===== src/rtl/pll_dcm_lock_sequencer.sv =====
// pll_dcm_lock_sequencer
// Releases a cascaded PLL->DCM clock chain from reset in order and supervises lock.
// The PLL is reset and given time to lock, then the DCM is reset and given time to lock.
// Both locks must then hold for STABLE_CYCLES before ready asserts. A timeout or lock
// drop during bring-up counts as a failed attempt. Failed attempts are retried until
// MAX_RETRIES is exhausted, after which fault latches.
// Optional build macro LOCK_LOSS_COUNTER_EN adds lock_loss_count, a saturating count
// of lock losses seen while running.
module pll_dcm_lock_sequencer #(
    parameter int unsigned PLL_RESET_CYCLES    = 16,
    parameter int unsigned DCM_RESET_CYCLES    = 16,
    parameter int unsigned LOCK_TIMEOUT_CYCLES = 65535,
    parameter int unsigned STABLE_CYCLES       = 256,
    parameter int unsigned MAX_RETRIES         = 3
) (
    input  logic       clock,
    input  logic       reset_n,
    input  logic       restart,
    input  logic       pll_locked,
    input  logic       dcm_locked,
    output logic       pll_reset,
    output logic       dcm_reset,
    output logic       ready,
    output logic       fault,
    output logic [3:0] retry_count,
    output logic [2:0] state
`ifdef LOCK_LOSS_COUNTER_EN
    ,
    output logic [7:0] lock_loss_count
`endif
);

    typedef enum logic [2:0] {
        StPllRst  = 3'd0,
        StPllWait = 3'd1,
        StDcmRst  = 3'd2,
        StDcmWait = 3'd3,
        StStable  = 3'd4,
        StRun     = 3'd5,
        StFault   = 3'd6
    } state_e;

    // Timer values on the last cycle allowed in each timed state.
    localparam logic [23:0] PllRstLast  = 24'(PLL_RESET_CYCLES - 1);
    localparam logic [23:0] DcmRstLast  = 24'(DCM_RESET_CYCLES - 1);
    localparam logic [23:0] TimeoutLast = 24'(LOCK_TIMEOUT_CYCLES - 1);
    localparam logic [23:0] StableLast  = 24'(STABLE_CYCLES - 1);
    localparam logic [3:0]  MaxRetries  = 4'(MAX_RETRIES);

    state_e      state_q, state_d;
    logic [23:0] timer_q, timer_d;
    logic [3:0]  retry_q, retry_d;
    logic [1:0]  pll_sync_q, dcm_sync_q;
    logic        pll_reset_q, pll_reset_d;
    logic        dcm_reset_q, dcm_reset_d;
    logic        ready_q, ready_d;
    logic        fault_q, fault_d;
    logic        attempt_failed;
    logic        pl, dl;

    assign pl = pll_sync_q[1];
    assign dl = dcm_sync_q[1];

    // Two-flop synchronisers for the asynchronous lock indicators.
    always_ff @(posedge clock or negedge reset_n) begin
        if (!reset_n) begin
            pll_sync_q <= 2'b00;
            dcm_sync_q <= 2'b00;
        end else begin
            pll_sync_q <= {pll_sync_q[0], pll_locked};
            dcm_sync_q <= {dcm_sync_q[0], dcm_locked};
        end
    end

    // Sequencer state, shared timer, retry counter and registered outputs.
    always_ff @(posedge clock or negedge reset_n) begin
        if (!reset_n) begin
            state_q     <= StPllRst;
            timer_q     <= '0;
            retry_q     <= '0;
            pll_reset_q <= 1'b1;
            dcm_reset_q <= 1'b1;
            ready_q     <= 1'b0;
            fault_q     <= 1'b0;
        end else begin
            state_q     <= state_d;
            timer_q     <= timer_d;
            retry_q     <= retry_d;
            pll_reset_q <= pll_reset_d;
            dcm_reset_q <= dcm_reset_d;
            ready_q     <= ready_d;
            fault_q     <= fault_d;
        end
    end

    // Next state: restart first, then lock drop/timeout, then normal advance.
    always_comb begin
        state_d        = state_q;
        retry_d        = retry_q;
        attempt_failed = 1'b0;
        if (restart) begin
            state_d = StPllRst;
            retry_d = '0;
        end else begin
            unique case (state_q)
                StPllRst: begin
                    if (timer_q == PllRstLast) state_d = StPllWait;
                end
                StPllWait: begin
                    if (timer_q == TimeoutLast) attempt_failed = 1'b1;
                    else if (pl)                state_d = StDcmRst;
                end
                StDcmRst: begin
                    if (!pl)                         attempt_failed = 1'b1;
                    else if (timer_q == DcmRstLast)  state_d = StDcmWait;
                end
                StDcmWait: begin
                    if (!pl || timer_q == TimeoutLast) attempt_failed = 1'b1;
                    else if (dl)                       state_d = StStable;
                end
                StStable: begin
                    if (!(pl && dl))                attempt_failed = 1'b1;
                    else if (timer_q == StableLast) state_d = StRun;
                end
                StRun: begin
                    // Lock loss while running restarts bring-up without costing a retry.
                    if (!(pl && dl)) state_d = StPllRst;
                end
                StFault: begin
                    state_d = StFault;
                end
                default: state_d = StPllRst;
            endcase

            if (attempt_failed) begin
                if (retry_q == MaxRetries) begin
                    state_d = StFault;
                end else begin
                    retry_d = retry_q + 4'd1;
                    state_d = StPllRst;
                end
            end

            if (state_d == StRun && state_q != StRun) retry_d = '0;
        end

        timer_d = (restart || state_d != state_q) ? '0 : timer_q + 24'd1;
    end

    // Output decode from the next state so outputs change with the state register.
    always_comb begin
        pll_reset_d = 1'b0;
        dcm_reset_d = 1'b0;
        ready_d     = 1'b0;
        fault_d     = 1'b0;
        unique case (state_d)
            StPllRst: begin
                pll_reset_d = 1'b1;
                dcm_reset_d = 1'b1;
            end
            StPllWait, StDcmRst: begin
                dcm_reset_d = 1'b1;
            end
            StRun: begin
                ready_d = 1'b1;
            end
            StFault: begin
                pll_reset_d = 1'b1;
                dcm_reset_d = 1'b1;
                fault_d     = 1'b1;
            end
            default: begin
                pll_reset_d = 1'b0;
            end
        endcase
    end

`ifdef LOCK_LOSS_COUNTER_EN
    logic [7:0] loss_q;

    // Saturating count of RUN lock losses; only reset_n clears it.
    always_ff @(posedge clock or negedge reset_n) begin
        if (!reset_n) begin
            loss_q <= '0;
        end else if (!restart && state_q == StRun && state_d == StPllRst && loss_q != 8'hFF) begin
            loss_q <= loss_q + 8'd1;
        end
    end

    assign lock_loss_count = loss_q;
`endif

    assign pll_reset   = pll_reset_q;
    assign dcm_reset   = dcm_reset_q;
    assign ready       = ready_q;
    assign fault       = fault_q;
    assign retry_count = retry_q;
    assign state       = state_q;

endmodule


===== config.mk =====
export PLATFORM = ihp-sg13g2
export DESIGN_NAME = pll_dcm_lock_sequencer
export DESIGN_NICKNAME = d
export VERILOG_FILES = /design/src/rtl/pll_dcm_lock_sequencer.sv
export SDC_FILE = /design/constraint.sdc
export NUM_CORES = 1
export LEC_CHECK = 0
export BUFFER_PORTS_ARGS = -buffer_cell sg13g2_buf_2
export CAP_MARGIN = 20
export CORE_MARGIN = 22
export CORE_UTILIZATION = 50
export CTS_CLUSTER_SIZE = 4
export DETAILED_ROUTE_END_ITERATION = 16
export PLACE_DENSITY = 0.69
export RECOVER_POWER = 25
export SLEW_MARGIN = 20
export SYNTH_ARGS = -nofsm -noshare
export SYNTH_HDL_FRONTEND = slang
export SYNTH_SLANG_ARGS = --single-unit

===== constraint.sdc =====
create_clock -name clock -period 1.88 [get_ports clock]
set_input_delay 0.282 -clock clock [delete_from_list [all_inputs] [get_ports clock]]
set_output_delay 0.282 -clock clock [all_outputs]
set_load 0.05 [all_outputs]

After elaboration in Yosys (flattened, before gate mapping)
Index checks and enable logic that the tools add are counted.
Widths: inputs -> output; s select.
{"block": "word_totals", "inputBits": 5, "elab_cells": 70, "register_bits": 39}
{"block": "classes", "n_addsub": 2, "muxes": 30, "eq_ne": 18, "reduce_logical": 11}
{"op": "$mux 3", "count": 14}
{"op": "$add 24x1->24 const B", "count": 1}
{"op": "$eq 24x16->1 const B", "count": 1}
{"op": "$eq 24x4->1 const B", "count": 1}
{"op": "$eq 24x8->1 const B", "count": 1}
{"op": "$mux 24", "count": 1}
{"op": "$pmux 3 s7", "count": 1}
{"op": "$eq 3x3->1 const B", "count": 6}
{"op": "$mux 4", "count": 4}
{"op": "$eq 3x2->1 const B", "count": 3}
{"op": "$mux 1", "count": 9}
{"op": "$eq 3x1->1 const B", "count": 2}
{"op": "$logic_not 3->1", "count": 2}
{"op": "$add 4x1->4 const B", "count": 1}
{"op": "$eq 4x2->1 const B", "count": 1}
{"op": "$pmux 1 s4", "count": 1}
{"op": "$reduce_or 4->1", "count": 1}
{"op": "$ne 3x2->1 const B", "count": 1}
{"op": "$ne 3x3->1", "count": 1}
{"op": "$ne 3x3->1 const B", "count": 1}
{"op": "$reduce_bool 3->1", "count": 1}
{"op": "$logic_and 1x1->1", "count": 2}
{"op": "$logic_or 1x1->1", "count": 2}
{"op": "$reduce_and 2->1", "count": 1}
{"op": "other kinds (2)", "count": 2}

Longest topological paths before layout
Gate-level depths: netlist of run 1.
{"block": "depth", "depth_word": 11, "ltp_mapped": 9}

Worst setup path before layout of run 1
No wires, ideal clock.
{"block": "synth_timing", "kind": "register to register", "startpoint": "reg state_q[2], in the netlist state[2]", "endpoint": "reg timer_q[14]", "path_buffers": 2, "setup_slack_ps": 337, "t_arrival_ps": 1418, "stages_incl_launch_ff": 9, "cell_sequence": "dfrbpq_1 > buf_2 > nor2b_1 > a22oi_1 > a21o_1 > nand3_1 > nor3_1 > buf_2 > nor4_2"}
{"block": "synth_between", "elab_chain_len": 9}
{"element": "start: declaration", "line": "50", "rtl": "state_e state_q, state_d;"}
{"element": "start signal: assignment", "line": "78", "rtl": "state_q <= StPllRst;"}
{"element": "start signal: assignment", "line": "86", "rtl": "state_q <= state_d;"}
{"element": "$eq 3x3->1, or another cell as far along", "line": "105", "rtl": "unique case (state_q)"}
{"element": "$pmux 1 s4, or another cell as far along", "line": "105"}
{"element": "$mux 1 / $pmux 3 s7 (equally long branches)", "line": "101, 105"}
{"element": "$mux 3", "line": "135", "rtl": "if (attempt_failed) begin"}
{"element": "$mux 3 (2 in a row)", "line": "101", "rtl": "if (restart) begin"}
{"element": "$ne 3x3->1 (*)", "line": "147", "rtl": "timer_d = (restart || state_d != state_q) ? '0 : timer_q + 24'd1;"}
{"element": "$logic_or 1x1->1 (*)", "line": "147"}
{"element": "$mux 24 (*)", "line": "147"}
{"element": "net timer_d[14]", "line": "51", "rtl": "logic [23:0] timer_q, timer_d;"}
{"element": "end signal: assignment", "line": "87", "rtl": "timer_q <= timer_d;"}
{"element": "end: declaration", "line": "51"}
Mark *: on every way through the listed nets, which the timed path passes. The rest lies on a longest branch. The select of a mux whose other input is x is not followed.
A chain may end at the register's enable or synchronous reset.

Final worst setup path of run 1
{"block": "layout_timing", "startpoint": "reg timer_q[7]", "endpoint": "reg timer_q[13]"}
{"block": "layout_between", "elab_chain_len": 11}
{"element": "$eq 24x16->1", "line": "110, 118"}
{"element": "$logic_or 1x1->1", "line": "118", "rtl": "if (!pl || timer_q == TimeoutLast) attempt_failed = 1'b1;"}
{"element": "$mux 1", "line": "118"}
{"element": "$pmux 1 s4", "line": "105"}
{"element": "$mux 1", "line": "101"}
{"element": "$mux 3", "line": "135"}
{"element": "$mux 3 (2 in a row)", "line": "101"}
{"element": "$ne 3x3->1", "line": "147"}
{"element": "$logic_or 1x1->1", "line": "147"}
{"element": "$mux 24 (*)", "line": "147"}
{"element": "net timer_d[13]", "line": "51"}
Marked as above.

==> flow_summary.json, run 1 <==
{
  "status": "completed",
  "wl_metal4_um": 123,
  "internal_power_mw": 1.32,
  "setup-tns-final_ps": 0,
  "netlist_instances": 229,
  "drv_fanout": 0,
  "yosys_warnings": 1,
  "ys_ff_latch": 39,
  "worstPathArrival_ps": 1820,
  "switching_share_pct": 14.0,
  "wl_metal3_mm": 3.04,
  "gp_congestion": 0.473,
  "cts_hold_buffers": 0,
  "power_density_nw_per_um2": 339,
  "critPathKind": "flop to flop",
  "route.final.wire_length_mm": 6.66,
  "dpl.hpwl_mm": 5.09,
  "metal2Wirelength_mm": 3.50,
  "worst_pin_slew_ps": 284,
  "cap_viol_max_count": 0,
  "die_y_um": 135,
  "rows": 23,
  "ff2ff_path_depth": 8,
  "grt_pass1_wl_mm": 10.6,
  "overflow": 0,
  "n_antenna_cell": 0,
  "first_pass_iters": 4,
  "core_area_um2": 7890,
  "min_from": "pll_locked",
  "syn_nets": 234,
  "slew-limit-headroom_pct": 88.7,
  "leakage_nw": 234,
  "fin_util_pct": 57.3,
  "worstHoldEndpoint": "pll_sync_q[0]",
  "switching_power_mw": 0.214,
  "via_per_inst": 6.67,
  "p_clk_share_pct": 23.3,
  "critPathBufInv": 2,
  "crit_slowest_cell": "and4_2",
  "multi_input_area_um2": 2060,
  "clockRootBuffer": "buf_4",
  "ant_nets": 0,
  "grt_pass1_vias": 1815,
  "slew_violations": 0,
  "port_buffers": 15,
  "cts_tree": "done",
  "crit_required_ps": 1970,
  "routedWlPerCell_um": 25.0,
  "clkLatencyLatePin_ps": 230,
  "crit_fanout": 8,
  "yosysUniqueCellTypes": 33,
  "n_fill_cell": 414,
  "r2r-start": "timer_q[7]",
  "start_kind": "flop",
  "placed_cell_area_um2": 4360,
  "ir_drop_uv": 3600,
  "die_x_um": 135,
  "syn-cell-area_um2": 4140,
  "path_cells": "and4_2 > nand4_1 > or4_1 > nand3_1 > nor3_1 > buf_1 > buf_1 > nor4_2",
  "skew_ps": 6.84,
  "cts_setup_buffers": 0,
  "nets": 272,
  "cts.clk_slew.worst_paths_ps": 40,
  "crit_top_cell": "buf_1",
  "initial_core_util_pct": 52.4,
  "ff_latch_area_um2": 1910,
  "fp.dieArea_um2": 18200,
  "fmax_mhz": 576,
  "whs_path_depth": 1,
  "area_growth_pct": 9.25,
  "grt_max_degree": 9,
  "crit_family": "simple AND/OR/NAND/NOR gates",
  "slowest_delay_ps": 250,
  "numCtsBuffers": 9,
  "sequentialPowerShare_pct": 74.2,
  "antenna_found_initial": 0,
  "cts_max_path_buffers": 2,
  "stdcell_area_um2": 4520,
  "hp-class": "primary input to flop",
  "h-tree-depth": 3,
  "hold_viol": 0,
  "vias": 1775,
  "min_period_ps": 1740,
  "clock_sinks": 39,
  "r2r_slack_ps": 140,
  "pin_count": 16,
  "synth_seq_area_share_pct": 46.2,
  "setup-violations-final": 0,
  "drive_gt1_share_pct": 21.1,
  "drt_iter0_markers": 65,
  "combinationalPowerShare_pct": 2.5,
  "worstReg2RegEnd": "timer_q[13]",
  "rsz0062_at_grt": "no",
  "syn-mean-instance-area_um2": 18.1,
  "cts_resized": 0,
  "gr-usage-all-layers_pct": 5.30,
  "taps": 0,
  "drc": 0,
  "min_period_over_period_pct": 92.3,
  "critical_path.endpoint_type": "flop"
}
## metrics by stage
| step | hold WS (ps) | power [mW] | setup slack, ps | cells |
|---|---|---|---|---|
| floorplan | 184 | 1.17 | 337 | 229 |
| global placement | 184 | 1.19 | 163 | 256 |
| detailed placement | 185 | 1.19 | 131 | 256 |
| CTS | 122 | 1.54 | 123 | 266 |
| global route | 102 | 1.58 | 21.7 | 266 |
| finish | 132 | 1.53 | 144 | 266 |
## per-layer routing
layer   up-vias  track usage (%)  share of wire, %
Metal5        -                0                 0
Metal3       28             8.40                46
Metal2      803             13.4                53
Metal4        0                0               1.8
Metal1      944                -                 -
## state kept, by name (all words and copies together) (netlist names)
| register | flops |
|---|---|
| ready | 1 |
| dcm_sync_q | 2 |
| dcm_reset | 1 |
| fault | 1 |
| pll_reset | 1 |
| state | 3 |
| timer_q | 24 |
| retry_count | 4 |
| pll_sync_q | 2 |
## Yosys cell counts
| cell type | instances | area share (%) |
|---|---|---|
| buf_4 | 1 | 0.35 |
| o21ai_1 | 8 | 1.8 |
| mux2_1 | 1 | 0.44 |
| buf_2 | 6 | 1.3 |
| a21o_1 | 2 | 0.61 |
| buf_8 | 2 | 1.1 |
| nor4_2 | 21 | 11 |
| nand2_1 | 15 | 2.6 |
| or2_1 | 2 | 0.44 |
| nand2b_1 | 3 | 0.66 |
| and4_1 | 3 | 1.1 |
| nor4_1 | 11 | 2.9 |
| or2_2 | 1 | 0.26 |
| or4_1 | 2 | 0.70 |
| nor2b_1 | 6 | 1.3 |
| inv_1 | 9 | 1.2 |
| a22oi_1 | 3 | 0.79 |
| nor3_1 | 8 | 1.8 |
| or3_1 | 1 | 0.31 |
| nor2_2 | 1 | 0.26 |
| a21oi_2 | 1 | 0.35 |
| xnor2_1 | 8 | 2.8 |
| nand4_1 | 13 | 3.4 |
| nand3_1 | 11 | 2.4 |
| a21oi_1 | 6 | 1.3 |
| nand3b_1 | 1 | 0.31 |
| a221oi_1 | 4 | 1.4 |
| dfrbpq_1 | 39 | 46 |
| and2_1 | 7 | 1.5 |
| xor2_1 | 19 | 6.7 |
| nor2_1 | 10 | 1.8 |
| and4_2 | 1 | 0.39 |
| buf_1 | 3 | 0.53 |
## cells by family after synthesis
group / synth area share, %
XOR/XNOR: 9.47
flip-flops: 46.2
multiplexers: 0.439
AND/OR/NAND/NOR: 33.2
AO/OA/AOI/OAI: 6.23
buffers and inverters: 4.52
## cell type report
class	instances	area share, %
Multi-Input combinational cell	169	45.6
Sequential cell	39	42.3
Timing Repair Buffer	39	8.03
Clock buffer	9	2.89
Inverter	9	1.08
Clock inverter	1	0.120
## worst register-to-register path, delay by kind of cell, from the launching register on
family	cells	stage delay (ps)
buffers and inverters	2	350
DFF	1	230
and+or+nand+nor	6	1020
## power by group through the flow
stage / Sequential (mW) / Combinational, mW / Clock (mW)
2_1_floorplan: 1.15 / 0.0191 / 0
3_3_place_gp: 1.15 / 0.0388 / 0
3_5_place_dp: 1.15 / 0.0389 / 0
4_1_cts: 1.14 / 0.0392 / 0.368
5_1_grt: 1.14 / 0.0428 / 0.398
6_report: 1.14 / 0.0387 / 0.357
## cells in the final DEF, fill, tap and decap left out, drive strengths merged
master  netlist  routed
buf          12      48
dfrbpq       39      39
nor4         32      32
xor2         19      19
nand2        15      15
nand4        13      13
nand3        11      11
nor2         11      11
inv           9      10
o21ai         8       8
nor3          8       8
xnor2         8       8
and2          7       7
a21oi         7       7
nor2b         6       6
a221oi        4       4
and4          4       4
a22oi         3       3
nand2b        3       3
or2           3       3
a21o          2       2
or4           2       2
nand3b        1       1
mux2          1       1
or3           1       1
## how the worst max path moves through the flow
stage               cells past startpoint          end   startpoint
CTS                                     8  timer_q[13]  timer_q[21]
detailed placement                      8  timer_q[13]  timer_q[21]
floorplan                               8  timer_q[14]     state[2]
finish                                  8  timer_q[13]   timer_q[7]
global placement                        8  timer_q[12]   timer_q[6]
global route                            7   timer_q[3]   timer_q[6]
No activity file was read; power rests on OpenSTA's default activity.
==> run 2, diff against run 1 <==
CORE_MARGIN = 25   (was 22)
==> flow_summary.json, run 2 (synthesis results as in run 1) <==
{
  "gp_congestion": 0.486,
  "area_growth_pct": 9.12,
  "switching_share_pct": 14.1,
  "leakage_nw": 229,
  "min_period_over_period_pct": 91.1,
  "overflow": 0,
  "drive_gt1_share_pct": 21.1,
  "clockRootBuffer": "buf_4",
  "cts_max_path_buffers": 2,
  "slowest_delay_ps": 280,
  "drv_fanout": 0,
  "critPathKind": "flop to flop",
  "largest_reg_flops": 24,
  "switching_power_mw": 0.216,
  "h-tree-depth": 3,
  "skew_ps": 8.48,
  "setup-violations-final": 0,
  "r2r-start": "timer_q[4]",
  "drc": 0,
  "busiest_layer": "Metal2",
  "final_cell_mix": "dfrbpq_1, nor4_2, buf_1, xor2_1, buf_2",
  "fp.dieArea_um2": 19900,
  "core_area_um2": 7850,
  "internal_power_mw": 1.32,
  "slew-limit-headroom_pct": 89.2,
  "first_pass_iters": 4,
  "worst_pin_slew_ps": 271,
  "min_from": "pll_locked",
  "crit_top_cell": "nor4_1",
  "numCtsBuffers": 9,
  "drt_iter0_markers": 141,
  "grt_pass1_vias": 1800,
  "hp-class": "primary input to flop",
  "antenna_found_initial": 0,
  "regMostFlops": "timer_q",
  "clock_sinks": 39,
  "grt_pass1_wl_mm": 11.0,
  "status": "completed",
  "setup-tns-final_ps": 0,
  "p_clk_share_pct": 23.3,
  "route.final.wire_length_mm": 6.77,
  "cap_viol_max_count": 0,
  "whs_ps": 145,
  "path_cells": "and4_2 > nand4_1 > nor4_1 > nor2_1 > a21oi_2 > buf_2 > nor4_1",
  "cts_tree": "done",
  "sequentialPowerShare_pct": 74.0,
  "crit_required_ps": 1980,
  "min_period_ps": 1710,
  "via_per_inst": 6.66,
  "hold_viol": 0,
  "die_y_um": 141,
  "final_common_cell": "dfrbpq_1",
  "cts.clk_slew.worst_paths_ps": 40,
  "initial_core_util_pct": 52.7,
  "rows": 23,
  "stdcell_area_um2": 4510,
  "startpoint": "timer_q[4]",
  "die_x_um": 141,
  "crit_slowest_cell": "nor4_1",
  "gr-usage-all-layers_pct": 4.99,
  "ir_drop_uv": 3930,
  "critical_path.endpoint_type": "flop",
  "grt_max_degree": 9,
  "rsz0062_at_grt": "no",
  "taps": 0,
  "port_buffers": 15,
  "routedWlPerCell_um": 25.1,
  "start_kind": "flop",
  "pin_count": 16,
  "fmax_mhz": 584,
  "nets": 276,
  "clkLatencyLatePin_ps": 230,
  "combinationalPowerShare_pct": 2.7,
  "dpl.hpwl_mm": 5.24,
  "grtUsagemetal2_pct": 12.9,
  "worstPathArrival_ps": 1820,
  "placed_cell_area_um2": 4350,
  "slew_violations": 0,
  "crit_fanout": 7,
  "grtUsagemetal4_pct": 0,
  "vias": 1798,
  "n_antenna_cell": 0,
  "ant_nets": 0,
  "power_density_nw_per_um2": 340,
  "grt_util_metal3_pct": 7.64
}
[run 2: cell type report]
class | instances | area [um2]
clock buffers | 9 | 131
clock inverters | 1 | 5.44
flip-flops and latches | 39 | 1910
fillers | 419 | 3330
repair buffers | 43 | 368
inverters | 9 | 49.0
multi-input cells | 169 | 2050
[run 2: power groups by stage]
| stage | sequential (mW) | combinational (mW) | clock (mW) |
|---|---|---|---|
| CTS | 1.14 | 0.0407 | 0.367 |
| floorplan | 1.15 | 0.0191 | 0 |
| global route | 1.14 | 0.0455 | 0.405 |
| detailed placement | 1.15 | 0.0404 | 0 |
| finish | 1.14 | 0.0408 | 0.358 |
| global placement | 1.15 | 0.0403 | 0 |
[run 2: worst paths after layout]
path / depth (start not counted) / slack, ps / to
setup / recovery: 7 / 170 / timer_q[2]
hold / removal: 1 / 140 / pll_sync_q[0]
setup reg to reg: 7 / 170 / timer_q[2]
hold reg to reg: 0 / 190 / pll_sync_q[1]
max in group asynchronous: 3 / 980 / state[2]
min in group asynchronous: 1 / 370 / timer_q[7]
[run 2: timing repair]
item / in CTS / in global routing
hold buffers: 0 / 0
endpoints found under the setup margin: 0 / 22
setup buffers: 0 / 2
resized for setup: 0 / 1
[run 2: worst max-delay path, delay by kind of cell, from the launching register on]
kind	cells	cell delay (ps)
simple gates	5	970
compound gates	1	190
buf+inv	1	180
flops	1	260
[run 2: per-stage QoR]
step | cells | worst slack, ps | total power [mW] | util [%]
final | 270 | 167 | 1.53 | 57.5
after global routing | 270 | 25.6 | 1.59 | 57.5
after CTS | 268 | 112 | 1.54 | 57.2
after detailed placement | 258 | 131 | 1.19 | 55.5
after global placement | 258 | 150 | 1.19 | 55.5
after floorplan | 229 | 337 | 1.17 | -
[run 2: routing by layer]
metal | vias to the layer above | wire length [um]
Metal2 | 826 | 3670
Metal1 | 952 | -
Metal5 | - | 0
Metal3 | 20 | 3030
Metal4 | 0 | 71
